File: config.mk
export PLATFORM = asap7
export DESIGN_NAME = alu_ex_stage
export DESIGN_NICKNAME = d
export VERILOG_FILES = /design/src/rtl/alu_ex_stage_pkg.sv /design/src/rtl/alu_ex_stage_alu.sv /design/src/rtl/alu_ex_stage.sv
export SDC_FILE = /design/constraint.sdc
export NUM_CORES = 1
export LEC_CHECK = 0
export CAP_MARGIN = 20
export CORE_UTILIZATION = 40
export CORNER = BC
export CTS_CLUSTER_SIZE = 24
export DETAILED_ROUTE_END_ITERATION = 10
export DONT_BUFFER_PORTS = 1
export PLACE_DENSITY = 0.66
export SYNTH_ARGS = -nofsm -noshare
export SYNTH_HDL_FRONTEND = slang
export SYNTH_HIERARCHICAL = 1
export SYNTH_MINIMUM_KEEP_SIZE = 0
export SYNTH_SLANG_ARGS = --single-unit
File: constraint.sdc
# times in ps, capacitances in fF
create_clock -name clk -period 420 [get_ports clk]
set_clock_uncertainty 10 [all_clocks]
set_input_delay 84 -clock clk [delete_from_list [all_inputs] [get_ports clk]]
set_output_delay 84 -clock clk [all_outputs]
set_load 5 [all_outputs]
File: src/rtl/alu_ex_stage_pkg.sv
// Shared definitions for the ALU execute stage: widths, ALU opcodes and the
// registered result payload carried toward writeback.
package alu_ex_stage_pkg;

   localparam int unsigned XLEN      = 32;
   localparam int unsigned RD_W      = 5;
   localparam int unsigned OVF_CNT_W = 16;
   localparam int unsigned CTRL_W    = 4;
   localparam int unsigned SHAMT_W   = 5;

   typedef enum logic [CTRL_W-1:0] {
      ALU_ADD = 4'd0,
      ALU_SUB = 4'd1,
      ALU_AND = 4'd4,
      ALU_OR  = 4'd5,
      ALU_SLL = 4'd6,
      ALU_SRL = 4'd7,
      ALU_SLT = 4'd8
   } alu_ctrl_e;

   typedef struct packed {
      logic [XLEN-1:0] result;
      logic            overflow;
      logic            illegal;
      logic [RD_W-1:0] rd;
   } ex_entry_t;

   // True for the ctrl codes the ALU implements.
   function automatic logic ctrl_legal(input logic [CTRL_W-1:0] ctrl);
      case (ctrl)
         ALU_ADD, ALU_SUB, ALU_AND, ALU_OR,
         ALU_SLL, ALU_SRL, ALU_SLT: return 1'b1;
         default:                  return 1'b0;
      endcase
   endfunction

endpackage

File: src/rtl/alu_ex_stage_alu.sv
// Existing combinational ALU: two's-complement add/sub with signed overflow,
// bitwise logic, logical shifts and signed set-less-than.
module alu_ex_stage_alu
   import alu_ex_stage_pkg::*;
(
   input  logic [CTRL_W-1:0] ctrl,
   input  logic [XLEN-1:0]   op1,
   input  logic [XLEN-1:0]   op2,
   output logic [XLEN-1:0]   result,
   output logic              overflow
);

   logic [XLEN-1:0]    sum;
   logic [XLEN-1:0]    diff;
   logic [SHAMT_W-1:0] shamt;
   logic               op1_neg;
   logic               op2_neg;

   assign sum     = op1 + op2;
   assign diff    = op1 - op2;
   assign shamt   = op2[SHAMT_W-1:0];
   assign op1_neg = op1[XLEN-1];
   assign op2_neg = op2[XLEN-1];

   // Unknown codes fall through to zero; the stage flags them separately.
   always_comb begin
      result   = '0;
      overflow = 1'b0;
      case (ctrl)
         ALU_ADD: begin
            result   = sum;
            overflow = (op1_neg == op2_neg) && (sum[XLEN-1] != op1_neg);
         end
         ALU_SUB: begin
            result   = diff;
            overflow = (op1_neg != op2_neg) && (diff[XLEN-1] != op1_neg);
         end
         ALU_AND: result = op1 & op2;
         ALU_OR:  result = op1 | op2;
         ALU_SLL: result = op1 << shamt;
         ALU_SRL: result = op1 >> shamt;
         ALU_SLT: result = XLEN'($signed(op1) < $signed(op2));
         default: ;
      endcase
   end

endmodule

File: src/rtl/alu_ex_stage.sv
// Execute stage in front of the ALU: valid/ready intake, main + skid output
// buffer toward writeback, illegal-ctrl flagging and a saturating overflow count.
module alu_ex_stage
   import alu_ex_stage_pkg::*;
(
   input  logic                 clk,
   input  logic                 rst,
   input  logic                 in_valid,
   output logic                 in_ready,
   input  logic [CTRL_W-1:0]    in_ctrl,
   input  logic [XLEN-1:0]      in_op1,
   input  logic [XLEN-1:0]      in_op2,
   input  logic [RD_W-1:0]      in_rd,
   output logic                 out_valid,
   input  logic                 out_ready,
   output logic [XLEN-1:0]      out_result,
   output logic                 out_overflow,
   output logic                 out_illegal,
   output logic [RD_W-1:0]      out_rd,
   output logic [OVF_CNT_W-1:0] ovf_count
);

   logic [XLEN-1:0]      alu_result;
   logic                 alu_overflow;
   logic                 legal;
   ex_entry_t            new_entry;
   ex_entry_t            main_q;
   ex_entry_t            skid_q;
   logic                 main_valid;
   logic                 skid_valid;
   logic                 accept;
   logic                 transfer;
   logic [OVF_CNT_W-1:0] ovf_count_q;

   alu_ex_stage_alu u_alu (
      .ctrl     (in_ctrl),
      .op1      (in_op1),
      .op2      (in_op2),
      .result   (alu_result),
      .overflow (alu_overflow)
   );

   assign legal = ctrl_legal(in_ctrl);

   // Illegal ops still flow through the buffer, carrying a zero result.
   always_comb begin
      new_entry          = '0;
      new_entry.result   = legal ? alu_result : '0;
      new_entry.overflow = legal & alu_overflow;
      new_entry.illegal  = ~legal;
      new_entry.rd       = in_rd;
   end

   // Ready depends only on skid occupancy, so out_ready never reaches in_ready.
   assign in_ready = ~skid_valid;
   assign accept   = in_valid & in_ready;
   assign transfer = main_valid & out_ready;

   // Main always holds the oldest op; skid only fills while main is stalled.
   always_ff @(posedge clk or posedge rst) begin
      if (rst) begin
         main_q     <= '0;
         skid_q     <= '0;
         main_valid <= 1'b0;
         skid_valid <= 1'b0;
      end else if (!main_valid) begin
         if (accept) begin
            main_q     <= new_entry;
            main_valid <= 1'b1;
         end
      end else if (transfer) begin
         if (skid_valid) begin
            main_q     <= skid_q;
            skid_valid <= 1'b0;
         end else if (accept) begin
            main_q     <= new_entry;
         end else begin
            main_valid <= 1'b0;
         end
      end else if (accept) begin
         skid_q     <= new_entry;
         skid_valid <= 1'b1;
      end
   end

   // Counts overflowing ops at intake and sticks at all-ones.
   always_ff @(posedge clk or posedge rst) begin
      if (rst) begin
         ovf_count_q <= '0;
      end else if (accept && new_entry.overflow && (ovf_count_q != '1)) begin
         ovf_count_q <= ovf_count_q + OVF_CNT_W'(1);
      end
   end

   assign out_valid    = main_valid;
   assign out_result   = main_q.result;
   assign out_overflow = main_q.overflow;
   assign out_illegal  = main_q.illegal;
   assign out_rd       = main_q.rd;
   assign ovf_count    = ovf_count_q;

endmodule

==> results of run 1 <==
final cells by class:
| cell class | instances | area (um2) | share of cell area, % |
|---|---|---|---|
| clock buffer | 11 | 1.823 | 0.8860 |
| clock inverter | 5 | 0.6998 | 0.3402 |
| inverter | 180 | 7.902 | 3.842 |
| multi-input combinational | 1327 | 144.2 | 70.08 |
| sequential | 96 | 36.39 | 17.69 |
| tap | 164 | 4.782 | 2.325 |
| tie | 96 | 4.199 | 2.041 |
| timing repair buffer | 63 | 5.745 | 2.793 |
stage by stage:
stage / TNS [ps] / utilization, %
after global routing: 0 / 41.76
after global placement: -89.71 / 41.25
after floorplan: 0 / -
final: 0 / 41.76
after CTS: 0 / 41.76
after detailed placement: -106.1 / 41.25
flip-flops by register name, summed over array words and instances, names as in the netlist:
name / cells
out_result: 32
skid_q: 39
out_overflow: 1
skid_valid: 1
out_valid: 1
ovf_count: 16
out_illegal: 1
out_rd: 5
report_power, final:
group,internal (mW),switching (mW)
Combinational,0.545,0.639
Clock,0.120,0.127
Sequential,0.561,0.105
synth_stat cells, types with 8 or more instances:
master / instances
AOI21x1: 72
NAND2x1: 115
OA21x2: 51
OR2x2: 35
AND3x1: 48
AO32x1: 21
MAJx2: 44
OAI21x1: 30
INVx1: 179
XOR2x2: 21
XNOR2x2: 56
AO221x1: 41
OR3x1: 38
NOR2x1: 83
AND2x2: 186
AOI211x1: 22
DFFASRHQNx1: 96
OA211x2: 82
AO222x2: 52
BUFx2: 125
BUFx3: 8
OA22x2: 8
OR4x1: 23
AOI22x1: 9
AO21x1: 238
final timing paths:
path                       slack [ps]                     start                        to
hold / removal                     24                 out_ready    skid_valid$_DFFE_PP0P_
setup reg to reg                  144    skid_valid$_DFFE_PP0P_    skid_q[32]$_DFFE_PP0P_
max in group asynchronous         250                       rst   out_illegal$_DFFE_PP0P_
setup / recovery                   15                 in_op2[0]  ovf_count[3]$_DFFE_PP0P_
hold reg to reg                    29  out_overflow$_DFFE_PP0P_  out_overflow$_DFFE_PP0P_
min in group asynchronous          56                       rst     skid_q[0]$_DFFE_PP0P_
per-layer routing:
metal / wire length [um] / global-route usage (%) / share of wire, %
M2: 1950 / 25.18 / 34
M3: 2878 / 23.95 / 50
M4: 773 / 3.628 / 13
M5: 212 / 2.750 / 3.6
M6: 0 / 0 / 0
M7: 0 / 0 / 0
kinds of logic after synthesis:
family | synth area share (%)
and+or+nand+nor | 24.49
buffers and inverters | 9.180
AOI/OAI and AO/OA | 38.23
xor gates and xnor gates | 6.563
DFF | 18.30
other | 0.02200
adders and majority gates | 3.212
worst max-delay path, delay by kind of cell:
kind,cells,cell delay [ps]
AO/OA/AOI/OAI,8,191
AND/OR/NAND/NOR,4,81
buffers and inverters,2,25
XOR/XNOR,1,21
==> metrics.cfg, run 1 <==
[detailed_routing]
wirelength_um=5814
drt_iter0_markers=592
drt_first_pass_iters=6
via_count=17050
post-route-drc-count=0
postRouteAntennaNets=0
wl_per_cell_um=2.994
via_per_inst=8.780

[clocking]
cts_sinks=96
post-cts-setup-buffers=0
numCtsBuffers=9
insertion_delay_ps=42
cts_resized=0
cts_buffer_depth=2
htreeDepth=3
cts_tree=done
root_buffer=BUFx8
clkTransAtPathRegs_ps=15
cts_hold_buf=0

[setup_path]
critPathRequiredTime_ps=437
path_common_cell=AO221x1
crit_fanout=108
cp.arrival_ps=423
r2r_cells=4
slowest_delay_ps=40
crit_slowest_cell=OA211x2
crit_chain=OA211x2 > AO221x1 > AO211x2 > AO221x1 > AO21x2 > AOI21x1 > AND3x1 > OR3x1 > OA211x2 > INVx1 > AO221x1 > BUFx6f > OR4x1 > OR3x1 > XNOR2x2
critical_path_class=input port to register
end_kind=register
crit_path_start_kind=input port

[place]
portBuffers=0
dp_cells=1926
gp_congestion=0.6636
post-place-ws_ps=-22.13
hpwl_um=4574
dpl-instance-area_um2=203.2

[timing]
max_freq_ghz=2.467
finalCritPeriodShare_pct=96.51
worst_pin_slew_ps=161.5
hold_ws_ps=23.68
setup_violations=0
maxSlewHeadroom_pct=49.53
rsz0062_at_grt=false
hold_viol_final=0
finalMaxSlewViolations=0
final.min_clock_period_ps=405.4
fin_ws_ps=14.65

[worst_hold_path]
hold_depth=1
hold_path.class=input port to register

[floorplan]
row_count=82
pin_count=134
fp.dieW_um=24.30
dieArea_um2=590.2
initial_core_util_pct=40.37
core_um2=492.6
die_h_um=24.30

[pwr]
peakVddDrop_mv=4.096
power_density_nw_per_um2=10200
p_total_mw=2.097
p_leak_nw=122.8

[status]
status=finished, final reports clean

[yosys]
async_reset_ff_share_pct=100.0
netlist.area_leader.share_pct=18.30
syn_area_um2=198.8
yosysSeqAreaShare_pct=18.30
synth.distinct_cells=45
yosysWarnings=33
ys_ff_latch=96
ys.flop_type=DFFASRHQNx1
synth.top_cells.by_area=DFFASRHQNx1, AO21x1, AND2x2
syn_inst=1741
synth_largest_area_cell=DFFASRHQNx1
avgSynthCellArea_um2=0.1142

[layout]
antenna_cells=0
layout_commonest_cell=AO21x1
drive_gt1_share_pct=35.49
fillers=2471
area_growth_pct=3.453
final_cell_area_um2=205.7
mostFrequentLayoutCells=AO21x1, AND2x2, INVx1
fin_cells=1942
nets=1853

[global_routing]
grt_pass1_vias=14661
grt_max_degree=109
gr-total-overflow=0
grt_usage_pct=11.43
grt_pass1_wl_um=8494

[job]
cap_violations=0

(Power assumes the default switching activity.)
==> inputs of run 2 (changes only) <==
- SYNTH_HIERARCHICAL: 1 -> default
- SYNTH_MINIMUM_KEEP_SIZE: 0 -> default
==> run 2 against run 1 <==
Net effect: non-clock buffer count down 40; sequential cell count stayed put; register-to-register slack lost 21 ps; synthesized cell count is 1.6% lower; wire length rose by 5.0%; largest cell class unchanged; largest power group unchanged.
==> metrics.cfg, run 2 <==
[status]
status=finished, final reports clean

[clocking]
numCtsBuffers=9
cts_resized=0
clkTransAtPathRegs_ps=15
insertion_delay_ps=43
cts_sinks=96
cts_hold_buf=0
root_buffer=BUFx8
cts_buffer_depth=2
cts_tree=done
post-cts-setup-buffers=0
htreeDepth=3

[yosys]
ys_ff_latch=96
yosys.area_share.simple_pct=22.04
synth_common_cells=AND2x2, INVx1, AO21x1
syn_inst=1714
async_reset_ff_share_pct=100.0
syn_area_um2=203.0
synth.top_cells.by_area=DFFASRHQNx1, OA21x2, AND2x2
netlist.area_leader.share_pct=17.93
avgSynthCellArea_um2=0.1184
synth_largest_area_cell=DFFASRHQNx1
synth_compound_area_share_pct=36.56
yosysSeqAreaShare_pct=17.93
ys.flop_type=DFFASRHQNx1
yosysWarnings=1
synth.distinct_cells=50
synth_xor_area_share_pct=9.085
synthAdderAreaFrac_pct=5.307
synth_comb_area_leader=compound AO/OA/AOI/OAI gates

[global_routing]
grt_max_degree=131
gr-total-overflow=0
grt_pass1_vias=14282
grt_pass1_wl_um=8801
grt_usage_pct=11.60

[setup_path]
cp.arrival_ps=405
crit_fanout=130
crit_path_start_kind=input port
critical_path_class=input port to register
critPathRequiredTime_ps=438
end_kind=register

[detailed_routing]
routed-wl-m3_um=2850
wl_per_cell_um=3.274
via_count=17098
dr_wl_m4_um=997
via_per_inst=9.173
drt_first_pass_iters=4
post-route-drc-count=0
top_layer=M6
wirelength_um=6103
m2_length_um=2114
postRouteAntennaNets=0
drt_iter0_markers=501

[layout]
largest_register=skid_q
drive_gt1_share_pct=39.28
fin_cells=1864
area_growth_pct=0.9408
mostFrequentLayoutCells=AND2x2, INVx1, AO21x1
largest_reg_flops=39
nets=1772
layout_commonest_cell=AND2x2
antenna_cells=0

[timing]
max_freq_ghz=2.581
finalCritPeriodShare_pct=92.25
setup_tns_ps=0
worst_pin_slew_ps=181.4
maxSlewHeadroom_pct=43.33
rsz0062_at_grt=false
final.min_clock_period_ps=387.5
hold_viol_final=0
finalMaxSlewViolations=0
setup_violations=0

[floorplan]
initial_core_util_pct=40.33
core_um2=503.4
fp.dieW_um=24.53
dieArea_um2=601.6
row_count=83
die_h_um=24.53
pin_count=134

[pwr]
swShare_pct=43.25
power_frac_comb_pct=57.1
p_leak_nw=125.8
peakVddDrop_mv=5.608
power_density_nw_per_um2=11470
internal-power_mw=1.334
p_switching_mw=1.017
p_clk_share_pct=10.7
seqPwrFrac_pct=32.1

[place]
dp_cells=1848
hpwl_um=4816
portBuffers=0
gp_congestion=0.6387

[worst_hold_path]
hold_path.class=input port to register

[job]
cap_violations=0

[run 2: metal layers]
metal  vias to the layer above  GRT usage, %
M7                           -             0
M6                           0             0
M5                           6         1.797
M4                         126         5.684
M3                        1519         22.36
M2                        9440         26.87
M1                        6007             -
[run 2: cell families after synthesis]
family                   Yosys count
XOR/XNOR                         114
buffers and inverters            298
other                              1
AND/OR/NAND/NOR                  489
adder cells (fa/ha/maj)           81
flip-flops                        96
AO/OA/AOI/OAI                    635
[run 2: final timing paths]
check / from / to / slack [ps] / cells past startpoint
max: in_op2[0] / out_result[30]$_DFFE_PP0P_ / 33 / 11
min: out_ready / skid_valid$_DFFE_PP0P_ / 25 / 1
max reg2reg: ovf_count[1]$_DFFE_PP0P_ / ovf_count[4]$_DFFE_PP0P_ / 123 / 9
min reg2reg: out_result[2]$_DFFE_PP0P_ / out_result[2]$_DFFE_PP0P_ / 29 / 1
max in group asynchronous: rst / out_result[8]$_DFFE_PP0P_ / 259 / 2
min in group asynchronous: rst / ovf_count[12]$_DFFE_PP0P_ / 40 / 1
[run 2: final cells by class]
cell class / count / area, um2
clock inverters: 6 / 0.8165
inverters: 148 / 6.503
clock buffers: 10 / 1.750
multi-input cells: 1319 / 148.2
fillers: 2516 / 298.5
well taps: 166 / 4.841
repair buffers: 23 / 2.245
tie cells: 96 / 4.199
flip-flops and latches: 96 / 36.39
[run 2: power by group through the flow]
stage,clock (mW),combinational [mW],sequential [mW]
finish,0.252,1.34,0.756
global route,0.262,1.39,0.767
CTS,0.254,1.34,0.756
detailed placement,0,1.33,0.765
global placement,0,1.32,0.761
floorplan,0,1.28,0.746
[run 2: critical path: stages]
cell and delay (ps):
AND2x2 40, FAx1 25, MAJx2 26, AOI211x1 27, OR4x1 36, AO21x1 18
AND3x1 20, AO221x1 27, XOR2x2 24, AO221x1 20, OA21x2 17
[run 2: stage by stage]
step	area (um2)	total power, mW	setup WS [ps]	hold slack, ps	utilization, %
floorplan	207.2	2.028	18.44	27.24	-
global placement	202.4	2.085	25.94	28.29	40.20
detailed placement	202.4	2.098	23.22	28.69	40.20
CTS	204.9	2.345	67.05	23.37	40.71
global route	204.9	2.418	44.43	22.52	40.71
finish	204.9	2.350	32.54	24.99	40.71
==> inputs of run 3 (changes only) <==
- clock period: 420 -> 340 ps (I/O delays scaled with it)
==> run 3 against run 2 <==
Net effect: the run now ends with slew limit, setup timing unresolved; non-clock buffer count is 139 higher; register-to-register slack worse by 85 ps; first-iteration DRC count is 0.60% lower; hold slack worse by 14 ps; core utilization is 2.6 points higher; sequential power is 24% higher; sequential share of layout area is 1.1 points lower; global-route usage is 0.27 points higher; via count is 2.6% higher; sequential cell count stayed put; worst setup slack worse by 100 ps.
==> metrics.cfg, run 3 (synthesis gave the netlist of run 2 again) <==
[status]
status=finished with violations
violations=slew limit, setup timing

[setup_path]
crit_path_start_kind=input port
path_common_cell=OA211x2
r2r-end=ovf_count[6]$_DFFE_PP0P_
slowest_delay_ps=45
regToRegSetupSlack_ps=38
r2r_cells=9
critical_path_class=input port to register
crit_slowest_cell=OA211x2
end_kind=register
r2r_start=ovf_count[1]$_DFFE_PP0P_
critPathRequiredTime_ps=355
crit_chain=NAND2x1 > OA211x2 > OA21x2 > AO21x1 > AND2x2 > OR3x1 > OA211x2 > OA211x2 > AO32x1 > AOI22x1
cp.arrival_ps=426
crit_fanout=130

[global_routing]
gr-total-overflow=0
grt_usage_pct=11.87
grt_pass1_vias=14921
grt_pass1_wl_um=8986
grt_max_degree=131

[clocking]
insertion_delay_ps=42
cts_tree=done
htreeDepth=3
clkTransAtPathRegs_ps=13
numCtsBuffers=9
cts_sinks=96
root_buffer=BUFx8
cts_buffer_depth=2

[place]
portBuffers=0
hpwl_um=4999
gp_congestion=0.6576
dp_cells=1976

[floorplan]
dieArea_um2=601.6
pin_count=134
core_um2=503.4
fp.dieW_um=24.53
row_count=83
die_h_um=24.53
initial_core_util_pct=40.33

[timing]
finalCritPeriodShare_pct=120.7
fin_ws_ps=-70.32
hold_viol_final=0
final.min_clock_period_ps=410.3
setup_violations=82
max_freq_ghz=2.437
finalMaxSlewViolations=31
rsz0062_at_grt=true
maxSlewHeadroom_pct=-6.335
hold_ws_ps=11.30
worst_pin_slew_ps=340.3

[pwr]
p_leak_nw=137.1
power_density_nw_per_um2=13730
peakVddDrop_mv=5.750

[worst_hold_path]
hold_end=skid_valid$_DFFE_PP0P_
hold_path.class=input port to register
hp-start=out_ready
hold_depth=1

[detailed_routing]
via_count=17550
drt_iter0_markers=498
m2_length_um=2042
dr_wl_m4_um=1091
post-route-drc-count=0
wirelength_um=6198
via_per_inst=8.766
wl_per_cell_um=3.096
drt_first_pass_iters=4
routed-wl-m3_um=2915
postRouteAntennaNets=0

[layout]
largest_reg_flops=39
fillers=2494
layout_commonest_cell=BUFx3
multi_input_area_um2=149.1
fin_cells=2002
antenna_cells=0
nets=1911
drive_gt1_share_pct=44.17
largest_register=skid_q
mostFrequentLayoutCells=BUFx3, INVx1, AND2x2
regArea_um2=36.39
area_growth_pct=7.411

[job]
cap_violations=0

## run 3: cell count changes in the layout (fill, tap and decap cells not counted), sizes merged
cell,previous run,this run
BUF,33,175
CKINVDC,1,0
INV,153,150
## run 3: stage by stage
stage	area, um2	TNS (ps)	setup WS, ps	power (mW)	util, %
2_1_floorplan	210.0	-158.1	-15.49	2.519	-
3_3_place_gp	214.6	-450.5	-26.99	2.655	42.63
3_5_place_dp	214.6	-570.5	-29.12	2.673	42.63
4_1_cts	216.9	0	10.65	2.978	43.09
5_1_grt	218.1	-229.0	-18.18	3.080	43.32
6_report	218.1	-3433	-70.32	2.994	43.32
## run 3: final cells by class
cell class	instances	area share, %
Clock inverter	2	0.06686
Sequential cell	96	16.69
Tie cell	96	1.926
Clock buffer	13	1.003
Timing Repair Buffer	162	6.740
Tap cell	166	2.220
Multi-Input combinational cell	1319	68.37
Inverter	148	2.989
## run 3: repair_timing
item,in CTS,in global routing
endpoints found under the setup margin,0,25
hold buffers,0,0
gates resized for setup,0,5
setup buffers,0,11
## run 3: where the power goes
group	switching (mW)	internal [mW]	leakage, nW
Combinational	0.936	0.812	123
Sequential	0.175	0.761	11.6
Clock	0.139	0.170	2.01
Total	1.25	1.74	137
## run 3: worst max-delay path, delay by kind of cell
| family | cells | cell delay [ps] |
|---|---|---|
| AOI/OAI and AO/OA | 7 | 181 |
| and+or+nand+nor | 3 | 68 |
## run 3: how the worst max path moves through the flow
| stage | from | end | slack, ps | cells past startpoint |
|---|---|---|---|---|
| 6_report | in_op2[0] | out_result[9]$_DFFE_PP0P_ | -70 | 10 |
| 5_1_grt | in_op2[0] | ovf_count[10]$_DFFE_PP0P_ | -18 | 11 |
| 4_1_cts | in_op2[0] | ovf_count[13]$_DFFE_PP0P_ | 11 | 11 |
| 2_1_floorplan | in_op2[0] | out_result[30]$_DFFE_PP0P_ | -15 | 13 |
| 3_5_place_dp | in_op2[0] | ovf_count[13]$_DFFE_PP0P_ | -29 | 11 |
| 3_3_place_gp | in_op2[0] | ovf_count[13]$_DFFE_PP0P_ | -27 | 11 |
## run 3: routing by layer
metal  track usage, %  share of wire, %  vias to the layer above
M6                  0             0.032                        0
M1                  -                 -                     6282
M3              23.44                47                     1480
M5              1.897               2.4                        2
M7                  0                 0                        -
M4              6.988                18                      128
M2              25.69                33                     9658
